$ cat src/rtl/fft_frame_serializer.sv
`default_nettype none
// ============================================================================
//  Module      : fft_frame_serializer
//  Description : Captures a 16-point complex frame in parallel and streams it
//                out one sample per accepted beat with valid/ready flow
//                control. The emission order is natural, or bit-reversed when
//                BITREV=1.
//  Revision    : 1.0  initial release
// ----------------------------------------------------------------------------
//  Ports
//    i_clk              system clock, rising edge
//    i_rst              asynchronous active-high reset
//    i_load             frame-capture request
//    in<k>_re/in<k>_im  parallel frame, point k = 0..15, N-bit two's complement
//    i_ready            downstream can accept a sample this cycle
//    o_valid            o_re/o_im/o_idx/o_last hold a valid sample
//    o_re/o_im          current sample
//    o_idx              frame index of the current sample
//    o_last             final (16th) sample of the frame
//    o_busy             a frame is held and not yet fully sent
//    o_done             one-cycle pulse after the final sample is accepted
// ============================================================================
module fft_frame_serializer #(
   parameter int N      = 16,
   parameter int BITREV = 0
) (
   input  logic         i_clk,
   input  logic         i_rst,
   input  logic         i_load,
   input  logic [N-1:0] in0_re,  in0_im,
   input  logic [N-1:0] in1_re,  in1_im,
   input  logic [N-1:0] in2_re,  in2_im,
   input  logic [N-1:0] in3_re,  in3_im,
   input  logic [N-1:0] in4_re,  in4_im,
   input  logic [N-1:0] in5_re,  in5_im,
   input  logic [N-1:0] in6_re,  in6_im,
   input  logic [N-1:0] in7_re,  in7_im,
   input  logic [N-1:0] in8_re,  in8_im,
   input  logic [N-1:0] in9_re,  in9_im,
   input  logic [N-1:0] in10_re, in10_im,
   input  logic [N-1:0] in11_re, in11_im,
   input  logic [N-1:0] in12_re, in12_im,
   input  logic [N-1:0] in13_re, in13_im,
   input  logic [N-1:0] in14_re, in14_im,
   input  logic [N-1:0] in15_re, in15_im,
   input  logic         i_ready,
   output logic         o_valid,
   output logic [N-1:0] o_re,
   output logic [N-1:0] o_im,
   output logic [3:0]   o_idx,
   output logic         o_last,
   output logic         o_busy,
   output logic         o_done
);

   typedef enum logic {
      IDLE = 1'b0,
      SEND = 1'b1
   } state_t;

   state_t       state, state_nxt;
   logic [3:0]   beat, beat_nxt;
   logic [3:0]   idx;
   logic         capture;
   logic         final_xfer;
   logic         done_q;
   logic         sending;
   logic [N-1:0] in_re   [16];
   logic [N-1:0] in_im   [16];
   logic [N-1:0] bank_re [16];
   logic [N-1:0] bank_im [16];

   // Gather the flat port list into arrays so the bank can be loaded by loop.
   assign in_re[0]  = in0_re;   assign in_im[0]  = in0_im;
   assign in_re[1]  = in1_re;   assign in_im[1]  = in1_im;
   assign in_re[2]  = in2_re;   assign in_im[2]  = in2_im;
   assign in_re[3]  = in3_re;   assign in_im[3]  = in3_im;
   assign in_re[4]  = in4_re;   assign in_im[4]  = in4_im;
   assign in_re[5]  = in5_re;   assign in_im[5]  = in5_im;
   assign in_re[6]  = in6_re;   assign in_im[6]  = in6_im;
   assign in_re[7]  = in7_re;   assign in_im[7]  = in7_im;
   assign in_re[8]  = in8_re;   assign in_im[8]  = in8_im;
   assign in_re[9]  = in9_re;   assign in_im[9]  = in9_im;
   assign in_re[10] = in10_re;  assign in_im[10] = in10_im;
   assign in_re[11] = in11_re;  assign in_im[11] = in11_im;
   assign in_re[12] = in12_re;  assign in_im[12] = in12_im;
   assign in_re[13] = in13_re;  assign in_im[13] = in13_im;
   assign in_re[14] = in14_re;  assign in_im[14] = in14_im;
   assign in_re[15] = in15_re;  assign in_im[15] = in15_im;

   always_ff @(posedge i_clk or posedge i_rst) begin
      if (i_rst) state <= IDLE;
      else       state <= state_nxt;
   end

   // A load is honoured in IDLE, or on the edge that retires beat 15 so that
   // frames can follow each other without an idle cycle.
   always_comb begin
      state_nxt  = state;
      beat_nxt   = beat;
      capture    = 1'b0;
      final_xfer = 1'b0;
      case (state)
         IDLE: begin
            if (i_load) begin
               capture   = 1'b1;
               beat_nxt  = 4'd0;
               state_nxt = SEND;
            end
         end
         SEND: begin
            if (i_ready) begin
               final_xfer = (beat == 4'd15);
               beat_nxt   = beat + 4'd1;
               if (beat == 4'd15) begin
                  if (i_load) begin
                     capture  = 1'b1;
                     beat_nxt = 4'd0;
                  end else begin
                     state_nxt = IDLE;
                  end
               end
            end
         end
         default: state_nxt = IDLE;
      endcase
   end

   always_ff @(posedge i_clk or posedge i_rst) begin
      if (i_rst) begin
         beat   <= 4'd0;
         done_q <= 1'b0;
      end else begin
         beat   <= beat_nxt;
         done_q <= final_xfer;
      end
   end

   always_ff @(posedge i_clk or posedge i_rst) begin
      if (i_rst) begin
         for (int k = 0; k < 16; k++) begin
            bank_re[k] <= '0;
            bank_im[k] <= '0;
         end
      end else if (capture) begin
         for (int k = 0; k < 16; k++) begin
            bank_re[k] <= in_re[k];
            bank_im[k] <= in_im[k];
         end
      end
   end

   generate
      if (BITREV != 0) begin : g_bitrev
         assign idx = {beat[0], beat[1], beat[2], beat[3]};
      end else begin : g_linear
         assign idx = beat;
      end
   endgenerate

   // Outputs decode registered state only; nothing from i_ready, i_load or
   // the frame inputs reaches them combinationally.
   assign sending = (state == SEND);
   assign o_valid = sending;
   assign o_busy  = sending;
   assign o_last  = sending && (beat == 4'd15);
   assign o_idx   = sending ? idx : 4'd0;
   assign o_re    = sending ? bank_re[idx] : '0;
   assign o_im    = sending ? bank_im[idx] : '0;
   assign o_done  = done_q;

endmodule
`default_nettype wire

$ cat config.mk
export PLATFORM = ihp-sg13g2
export DESIGN_NAME = fft_frame_serializer
export DESIGN_NICKNAME = d
export VERILOG_FILES = /design/src/rtl/fft_frame_serializer.sv
export SDC_FILE = /design/constraint.sdc
export NUM_CORES = 1
export LEC_CHECK = 0
export ABC_CLOCK_PERIOD_IN_PS = 12300
export BUFFER_PORTS_ARGS = -buffer_cell sg13g2_buf_2
export CAP_MARGIN = 30
export CORE_MARGIN = 22
export CORE_UTILIZATION = 45
export DETAILED_ROUTE_END_ITERATION = 16
export PLACE_DENSITY = 0.68
export SLEW_MARGIN = 10
export SYNTH_ARGS = -nofsm -noshare
export SYNTH_HDL_FRONTEND = slang
export SYNTH_SLANG_ARGS = --single-unit
$ cat constraint.sdc
create_clock -name i_clk -period 12.3 [get_ports i_clk]
set_clock_uncertainty 0.1 [all_clocks]
set_input_delay 1.845 -clock i_clk [delete_from_list [all_inputs] [get_ports i_clk]]
set_output_delay 1.845 -clock i_clk [all_outputs]
set_load 0.02 [all_outputs]
* After elaboration in Yosys (flattened, before gate mapping)
Cells that the tools add are included.
** Storage, ports and cells
- Logic and storage cells :: 67
- Register bits :: 518
- Output and inout bits :: 40
- Input port bits :: 516
** Operators by class
- Bitwise logic cells :: 2
- Add/subtract/negate cells :: 1
- Reduce and logical (&&, ||, !) cells :: 2
- $lt $le $gt $ge :: 1
- Mux-type cells :: 23
- Eq/ne operators :: 3
** Operator list (count)
- $bmux 16 s4 :: 2
- $mux 16 :: 6
- $mux 4 :: 5
- $pmux 4 s2 :: 1
- $mux 1 :: 7
- $ge 5x5->1 const B :: 1
- $not 4->5 :: 1
- $add 4x1->4 const B :: 1
- $eq 4x4->1 const B :: 1
- $ne 2x2->1 const B :: 2
- $pmux 1 s2 :: 2
- $reduce_and 2->1 :: 1
- $logic_and 1x1->1 :: 1
- $not 1->1 :: 1

* Logic depth before layout (Yosys ltp)
Gate-level depths: netlist of run 1.
- Depth after elaboration :: 5
- Mapped depth :: 9

* Worst setup path before layout of run 1
OpenSTA, ideal clock, no wires.
- Kind :: register to output
- From :: register beat[2]
- To :: output port o_re[11]
- Cell stages (with the launch flop) :: 7
- Slack :: 9206 ps
- Arrival time :: 1149 ps
- Data required time :: 10355 ps
- Buffers on the path :: 2
- Path through :: dfrbpq_1 buf_8 buf_1 mux4_1 nand2b_1 a21oi_1 a21o_1
** Between the ends
- Longest elaborated chain between the ends :: 5
** Ends and longest elaborated chain
- start: declaration :: line 62 : logic [3:0] beat, beat_nxt;
- start signal: assignment :: line 134 : beat <= beat_nxt;
- $not 4->5 (implied by the code) :: line 168 : assign o_re = sending ? bank_re[idx] : '0;
- $bmux 16 s4 :: line 168
- $mux 16 (implied by the code) (2 in a row) :: line 168
- $mux 16 :: line 168
- end: declaration :: line 48 : output logic [N-1:0] o_re,
Every way passes these cells. The select of a mux whose other input is x is not followed.

* Final worst setup path of run 1
- From :: register beat[0]
- To :: output port o_re[13]
The elaborated chain is that of the path after synthesis.

==> results of run 1 <==
==> metal layers <==
metal	routed length [microns]	global-route usage, %
Metal5	39	0
Metal3	64100	22.8
Metal4	714	0
Metal2	45900	20.5
==> through the flow <==
stage          total power, W  hold slack [ps]
2_1_floorplan         0.00497              197
3_3_place_gp          0.00545              203
3_5_place_dp          0.00549              208
4_1_cts               0.00718              216
5_1_grt               0.00744              223
6_report              0.00717              213
==> cell type report <==
class | count | area, sq um
sequential | 518 | 25400
clock buffer | 97 | 4400
clock inverter | 1 | 7.26
multi-input combinational | 1082 | 16700
fill | 4992 | 45400
inverter | 4 | 21.8
timing repair buffer | 822 | 6970
==> sequential cells by signal, summed over array words and instances (netlist names) <==
| name | cells |
|---|---|
| bank_im | 256 |
| bank_re | 256 |
| beat | 4 |
| o_busy | 1 |
| o_done | 1 |
==> critical path, delay by kind of cell (launching register included) <==
kind / cells / cell delay (ps)
buffers and inverters: 6 / 1400
and+or+nand+nor: 3 / 280
DFF: 1 / 230
AOI/OAI and AO/OA: 1 / 230
==> power breakdown <==
group / internal [W] / switching, W
registers: 0.00343 / 0.000296
clock network: 0.00114 / 0.000535
logic: 0.000960 / 0.000792
==> how the worst max path moves through the flow <==
stage / from / to / slack (ps) / cells past startpoint
6_report: beat[0] / o_re[13] / 7870 / 10
5_1_grt: beat[2] / o_im[11] / 7600 / 8
4_1_cts: beat[2] / o_im[11] / 7760 / 8
3_5_place_dp: i_ready / bank_re[102] / 7820 / 13
3_3_place_gp: i_ready / bank_re[4] / 7920 / 13
2_1_floorplan: i_rst / bank_im[0] / 1450 / 1
==> logic make-up (layout without fill, tap and decap cells) <==
logic type             Yosys count  after routing  synth area share, %
buffers and inverters          140            924                 6.04
AO/OA/AOI/OAI                  198            198                 4.57
multiplexers                   602            602                 27.3
flip-flops                     518            518                 56.7
AND/OR/NAND/NOR                282            282                 5.39
==> cells in the final DEF, fill, tap and decap left out, drive strengths merged, types with 2 or more instances in the layout <==
cell,Yosys,routed
dfrbpq,518,518
a21o,26,26
nor2b,2,2
buf,136,919
nand4,7,7
nand2,54,54
nand3,38,38
mux4,64,64
nand2b,138,138
a21oi,55,55
mux2,538,538
and2,5,5
nor2,36,36
a221oi,26,26
o21ai,85,85
a22oi,6,6
inv,4,5
==> flow_metrics.tcl, run 1 <==
set metrics [dict create \
    status "complete, but fails checks" \
    violations "fanout limit" \
    r2r_slack_ps 9040 \
    io_pins 556 \
    clk_latency_ps 330 \
    crit-reg2reg-launch "beat[0]" \
    cts_made_buffers 82 \
    syn_nets 2256 \
    max_slew.worst_pin.slew_ps 537 \
    ys_ff_latch 518 \
    die_h_microns 359 \
    min_period_ps 4430 \
    yosysMostFrequentCell "mux2_1" \
    synth_top_area_share_pct 56.7 \
    ys_warn_count 1 \
    postCtsSetupRepairBufs 0 \
    min_path_cells 1 \
    die_area_sq_mm 0.129 \
    max_slew_margin_pct 78.6 \
    fmax_mhz 226 \
    place_inst 2426 \
    period_share_pct 36.0 \
    clk_pin_slew_ps 30 \
    syn_to_final_growth_pct 19.4 \
    rows 83 \
    via_per_inst 6.35 \
    pre_cts_slack_ps 7820 \
    route.detailed.drc 0 \
    worst-path-max-fanout 8 \
    hp-start "bank_im[248]" \
    wire_per_inst_microns 43.9 \
    drive_gt1_share_pct 25.9 \
    vdd_ir_drop_max_mv 4.14 \
    rr_worst_depth 14 \
    fanout_violations 1 \
    grt_overflow 0 \
    power.static_leakage_nw 3290 \
    start_kind "register" \
    synthFlopType "dfrbpq_1" \
    io_buffers 555 \
    first_pass_iters 5 \
    setup_viol 0 \
    crit_type "reg -> out" \
    clock_sinks 518 \
    drv_slew 0 \
    cts_root_buffer "buf_16" \
    cts_buffer_depth 3 \
    tap_cells 0 \
    cts_tree "built" \
    synth_area_leaders "dfrbpq_1, mux2_1, mux4_1" \
    nets 3026 \
    syn_avg_cell_area_sq_um 25.7 \
    finalWorstSetupSlack_ps 7870 \
    dieWidth_microns 359 \
    place.gp.congestion 0.640 \
    rsz0062_at_grt "false" \
    powerDensity_mw_per_mm2 134 \
    setup_tns_ps 0 \
    cp.arrival_ps 2490 \
    synth.distinct_cells 23 \
    totalWireLength_microns 111000 \
    grt_max_degree 17 \
    antennaDiodeCount 0 \
    initial_core_util_pct 45.3 \
    hold_viol 0 \
    grt_use_total_pct 10.9 \
    final_antenna_net_count 0 \
    path_cells "buf_1, buf_1, buf_1, buf_1, buf_1, nand2_1, nand3_1, nand4_1, a22oi_1, buf_2" \
    timing.rr.end "bank_re[102]" \
    hp-class "reg -> reg" \
    grt_pass1_wl_microns 155000 \
    drv_cap 0 \
    first_global_vias 18600 \
    yosysSeqAreaShare_pct 56.7 \
    netlist_top_cells_count "mux2_1, dfrbpq_1, nand2b_1, o21ai_1, mux4_1" \
    cts_resized 0 \
    crit_path_top_delay_cell "buf_1" \
    place_hpwl_microns 91800 \
    whs_endpoint "bank_im[248]" \
    vias 16000 \
    antenna_found_initial 0 \
    crit_top_cell "buf_1" \
    endpoint_kind "output port" \
    htree_levels 4 \
    core_area_sq_mm 0.0988 \
    required_ps 10350 \
    drt_iter0_drc 664 \
    syn_inst 1740 \
    cts_hold_buf 0 \
    design_area_sq_mm 0.0534 \
    yosysTopAreaCell "dfrbpq_1" \
    netlist_area_sq_mm 0.0447 \
    place_area_sq_mm 0.0490 \
    fin_util_pct 54.1 \
    max_stage_delay_ps 280 \
    fin_cells 2524 \
]
No activity file was read; power rests on OpenSTA's default activity.
==> inputs of run 2 (changes only) <==
- ABC_CLOCK_PERIOD_IN_PS: 12300 -> 3800
- PLACE_DENSITY: 0.68 -> 0.71
- clock period: 12.3 -> 3.8 ns (I/O delays scaled with it)
==> run 2 against run 1 <==
  * The flow still finishes with violations (fanout limit)
  * Wire length up 2.7%
  * Critical endpoint is now o_re[5]
  * Highest routed layer unchanged
  * Design area about the same
  * Largest cell class unchanged
  * Largest power group unchanged
  * Global-route usage up 0.30 points
==> flow_metrics.tcl, run 2 (synthesis results as in run 1) <==
set metrics [dict create \
    pre_cts_slack_ps 1190 \
    max_slew_margin_pct 79.8 \
    topRoutingLayerUsed "Metal5" \
    crit_type "reg -> out" \
    crit_top_cell "buf_1" \
    grt_overflow 0 \
    place_area_sq_mm 0.0491 \
    htree_levels 4 \
    final_cell_mix "buf_2, mux2_1, dfrbpq_1, buf_1, nand2b_1" \
    power.static_leakage_nw 3290 \
    setup_viol 0 \
    die_h_microns 359 \
    crit_path_top_delay_cell "buf_1" \
    grt_pass1_wl_microns 159000 \
    wl_metal2_microns 47400 \
    drive_gt1_share_pct 26.2 \
    cts_hold_buf 0 \
    place_hpwl_microns 94400 \
    antenna_found_initial 0 \
    route.detailed.drc 0 \
    max_stage_delay_ps 350 \
    finalWorstSetupSlack_ps 908 \
    status "complete, but fails checks" \
    min_period_ps 2890 \
    nets 3029 \
    cts_tree "built" \
    syn_to_final_growth_pct 19.5 \
    cts_made_buffers 82 \
    first_global_vias 18700 \
    cp.arrival_ps 2220 \
    wire_per_inst_microns 45.0 \
    clock_sinks 518 \
    fanout_violations 1 \
    grt_use_total_pct 11.2 \
    clk_latency_ps 330 \
    setup_tns_ps 0 \
    timing.rr.end "bank_im[202]" \
    powerDensity_mw_per_mm2 435 \
    fmax_mhz 346 \
    cts_buffer_depth 3 \
    cts_root_buffer "buf_16" \
    cp_num_buf_inv 4 \
    r2r_slack_ps 1290 \
    totalWireLength_microns 114000 \
    hold_viol 0 \
    fillers 5020 \
    dieWidth_microns 359 \
    rr_worst_depth 11 \
    final_antenna_net_count 0 \
    vias 16200 \
    first_pass_iters 4 \
    required_ps 3130 \
    worst-path-max-fanout 7 \
    path_cells "buf_1, buf_1, buf_1, mux4_1, nand2b_1, a21oi_1, a21o_1, buf_2" \
    core_area_sq_mm 0.0988 \
    crit_family "buffers and inverters" \
    clk_pin_slew_ps 30 \
    die_area_sq_mm 0.129 \
    hp-start "bank_re[57]" \
    violations "fanout limit" \
    via_per_inst 6.42 \
    io_buffers 555 \
    place.gp.congestion 0.637 \
    drv_slew 0 \
    endpoint_kind "output port" \
    hp-class "reg -> reg" \
    rows 83 \
    metal3_wirelength_microns 65600 \
    period_share_pct 76.1 \
    antennaDiodeCount 0 \
    vdd_ir_drop_max_mv 9.52 \
    cts_resized 0 \
    start_kind "register" \
    crit-reg2reg-launch "beat[2]" \
    power_w 0.0233 \
    reg_top3 "bank_im x256, bank_re x256, beat x4" \
    grt_max_degree 17 \
    design_area_sq_mm 0.0535 \
    drt_iter0_drc 653 \
    min_path_cells 1 \
    place_inst 2429 \
    io_pins 556 \
    max_slew.worst_pin.slew_ps 507 \
    postCtsSetupRepairBufs 0 \
    drv_cap 0 \
    tap_cells 0 \
    whs_endpoint "bank_re[57]" \
    final_common_cell "buf_2" \
    initial_core_util_pct 45.3 \
    fin_cells 2527 \
    wl_metal4_microns 602 \
    rsz0062_at_grt "false" \
]
-- run 2: cell count changes in the layout (fill, tap and decap cells not counted), sizes merged --
cell / before / now
buf: 919 / 922
-- run 2: how the worst max path moves through the flow --
stage                 start      endpoint  cells after the start
floorplan             i_rst    bank_im[0]                      1
global placement    i_ready  bank_im[140]                     10
detailed placement  i_ready  bank_im[202]                     10
CTS                 beat[0]       o_im[9]                     10
global route        beat[0]       o_im[9]                     10
finish              beat[2]       o_re[5]                      8
-- run 2: power by group --
group / total (W) / switching, W / internal (W)
combinational: 0.00569 / 0.00259 / 0.00311
clock: 0.00545 / 0.00174 / 0.00370
sequential: 0.0121 / 0.00102 / 0.0111
-- run 2: cell type report --
cell class / count / area (sq um) / area share, %
Multi-Input combinational cell: 1082 / 16700 / 31.1
Sequential cell: 518 / 25400 / 47.5
Clock buffer: 97 / 4400 / 8.23
Timing Repair Buffer: 825 / 7010 / 13.1
Inverter: 4 / 27.2 / 0.0509
Clock inverter: 1 / 7.26 / 0.0136
-- run 2: per-layer routing --
layer	global-route usage, %	vias to the layer above
Metal5	0	-
Metal4	0	8
Metal2	21.1	7714
Metal3	23.4	145
Metal1	-	8360
-- run 2: stage by stage --
| step | utilization (%) | hold WS, ps |
|---|---|---|
| floorplan | - | 197 |
| global placement | 49.7 | 198 |
| detailed placement | 49.7 | 208 |
| CTS | 54.1 | 217 |
| global route | 54.1 | 222 |
| finish | 54.1 | 213 |
==> inputs of run 3 (changes only) <==
- ABC_AREA: default -> 1
- ABC_CLOCK_PERIOD_IN_PS: 3800 -> 2440
- PLACE_DENSITY: 0.71 -> 0.7
- clock period: 3.8 -> 2.44 ns (I/O delays scaled with it)
==> run 3 against run 2 <==
  * The run still ends with fanout limit unresolved
  * Sequential share of layout area is 1.9 points lower
  * Power increased by 53%
  * Core utilization rose by 2.0 points
  * Clock power rose by 56%
  * Critical path type unchanged
  * Die area grew 1.0%
  * Largest cell class unchanged
  * Wire length rose by 16%
  * First-iteration DRC count increased by 82%
  * Register-to-register slack worse by 870 ps
  * Global-route usage grew 1.7 points
  * Non-clock buffer count grew 113
==> flow_metrics.tcl, run 3 <==
set metrics [dict create \
    antennaDiodeCount 0 \
    crit_top_cell "nor2_1" \
    timing.rr.end "bank_re[72]" \
    final_antenna_net_count 0 \
    place.gp.congestion 0.665 \
    powerDensity_mw_per_mm2 640 \
    dieWidth_microns 361 \
    syn_avg_cell_area_sq_um 18.1 \
    die_h_microns 361 \
    nets 3853 \
    vias 20800 \
    cts_root_buffer "buf_16" \
    syn_to_final_growth_pct 23.2 \
    route.detailed.drc 0 \
    drv_slew 0 \
    place_hpwl_microns 110000 \
    via_per_inst 6.22 \
    hp-class "in -> reg" \
    postCtsSetupRepairBufs 0 \
    drt_iter0_drc 1191 \
    final_common_cell "buf_2" \
    cts_buffer_depth 3 \
    min_path_cells 3 \
    vdd_ir_drop_max_mv 12.1 \
    endpoint_kind "output port" \
    clk_latency_ps 330 \
    drive_gt1_share_pct 22.2 \
    syn_inst 2495 \
    antenna_found_initial 0 \
    yosysTopAreaCell "dfrbpq_1" \
    final_cell_mix "buf_2, dfrbpq_1, mux2_1, a21oi_1, buf_1" \
    hp-start "in13_re[8]" \
    cts_hold_buf 0 \
    synth_top_area_share_pct 56.1 \
    grt_pass1_wl_microns 185000 \
    ys_warn_count 1 \
    totalWireLength_microns 132000 \
    initial_core_util_pct 45.5 \
    crit_path_top_delay_cell "dfrbpq_2" \
    start_kind "register" \
    max_slew_margin_pct 80.2 \
    die_area_sq_mm 0.130 \
    power.static_leakage_nw 3150 \
    cts_tree "built" \
    cts_made_buffers 82 \
    hold_viol 0 \
    grt_overflow 0 \
    worst-path-max-fanout 8 \
    synthFlopType "dfrbpq_1" \
    htree_levels 4 \
    netlist_area_sq_mm 0.0453 \
    max_stage_delay_ps 220 \
    ys_ff_latch 518 \
    fanout_violations 1 \
    fin_util_pct 56.1 \
    status "complete, but fails checks" \
    crit_type "reg -> out" \
    wire_per_inst_microns 39.5 \
    required_ps 1970 \
    clk_pin_slew_ps 30 \
    cp.arrival_ps 1880 \
    io_buffers 555 \
    rr_worst_depth 11 \
    crit-reg2reg-launch "beat[1]" \
    min_period_ps 2340 \
    violations "fanout limit" \
    period_share_pct 96.0 \
    io_pins 556 \
    synth.distinct_cells 20 \
    whs_endpoint "bank_re[40]" \
    grt_use_total_pct 12.9 \
    power_w 0.0357 \
    core_area_sq_mm 0.0994 \
    yosysSeqAreaShare_pct 56.1 \
    setup_viol 0 \
    first_pass_iters 5 \
    rows 83 \
    tap_cells 0 \
    path_cells "inv_1, buf_4, buf_1, buf_2, nor2_1, nor3_1, nor2_1, nor2_1, nand2_1, a21oi_1, buf_2" \
    fmax_mhz 427 \
    reg_top3 "bank_im x256, bank_re x256, beat x4" \
    drv_cap 0 \
    netlist_top_cells_count "dfrbpq_1, mux2_1, a21oi_1, nor2_1, nand2_1" \
    synth_area_leaders "dfrbpq_1, mux2_1, a21oi_1" \
    grt_max_degree 17 \
    syn_nets 3011 \
    r2r_slack_ps 420 \
    yosysMostFrequentCell "dfrbpq_1" \
    first_global_vias 22300 \
    clock_sinks 518 \
    max_slew.worst_pin.slew_ps 496 \
]
run 3: cell count changes after synthesis, sizes merged, moves of 26 or more:
cell,change
buf,+44
nand2,+202
nand2b,-83
inv,+180
a21o,-26
mux4,-64
nor2,+240
a221oi,-26
a21oi,+276
mux2,-195
nand3,+207
run 3: area by class of cell:
cell class                 instances  area, sq um
clock buffer                      97         4400
clock inverter                     1         7.26
fill                            5212        43600
inverter                         184         1030
multi-input combinational       1613        16800
sequential                       518        25400
timing repair buffer             938         8110
run 3: power by group:
group / switching (W) / internal (W)
sequential: 0.00134 / 0.0165
clock: 0.00274 / 0.00577
combinational: 0.00546 / 0.00391
run 3: worst max-delay path: cells and delay by family (launching register included):
family / cells / cell delay, ps
compound gates: 1 / 150
buf+inv: 5 / 810
flops: 1 / 220
simple gates: 5 / 360
run 3: what timing repair did:
action / CTS / global route
pin swaps: 0 / 4
endpoints found under the hold margin: 0 / 0
gates resized for setup: 14 / 37
setup endpoints to repair: 19 / 30
gates cloned: 0 / 0
run 3: how the worst max path moves through the flow:
stage | slack [ps] | cells after the start | to | start
after detailed placement | 290 | 10 | o_im[7] | beat[0]
after CTS | -8 | 10 | o_re[1] | beat[0]
after floorplan | 630 | 1 | bank_im[0] | i_rst
after global placement | 300 | 10 | o_im[1] | beat[0]
after global routing | -30 | 10 | o_im[2] | beat[0]
final | 100 | 11 | o_im[7] | beat[0]
run 3: cells by family after synthesis:
group	after synthesis	synth area share [%]
and+or+nand+nor	868	15.3
DFF	518	56.1
AOI/OAI and AO/OA	402	8.09
muxes	343	13.8
buffers and inverters	364	6.79
run 3: per-stage QoR:
| step | area (sq um) | setup TNS, ps | worst slack, ps | cells | hold WS (ps) |
|---|---|---|---|---|---|
| 2_1_floorplan | 45300 | 0 | 628 | 2495 | 167 |
| 3_3_place_gp | 51200 | 0 | 303 | 3253 | 178 |
| 3_5_place_dp | 51200 | 0 | 288 | 3253 | 182 |
| 4_1_cts | 55700 | -9.23 | -8.01 | 3351 | 41.1 |
| 5_1_grt | 55800 | -46.5 | -26.3 | 3351 | 12.8 |
| 6_report | 55800 | 0 | 97.0 | 3351 | 101 |
run 3: layer usage:
metal / wire length, microns / part of all wire (%) / GRT usage, % / vias up
Metal5: 441 / 0.33 / 0.114 / -
Metal4: 3170 / 2.4 / 0.0840 / 20
Metal3: 72900 / 55 / 25.5 / 575
Metal2: 55700 / 42 / 25.6 / 9804
Metal1: - / - / - / 10400
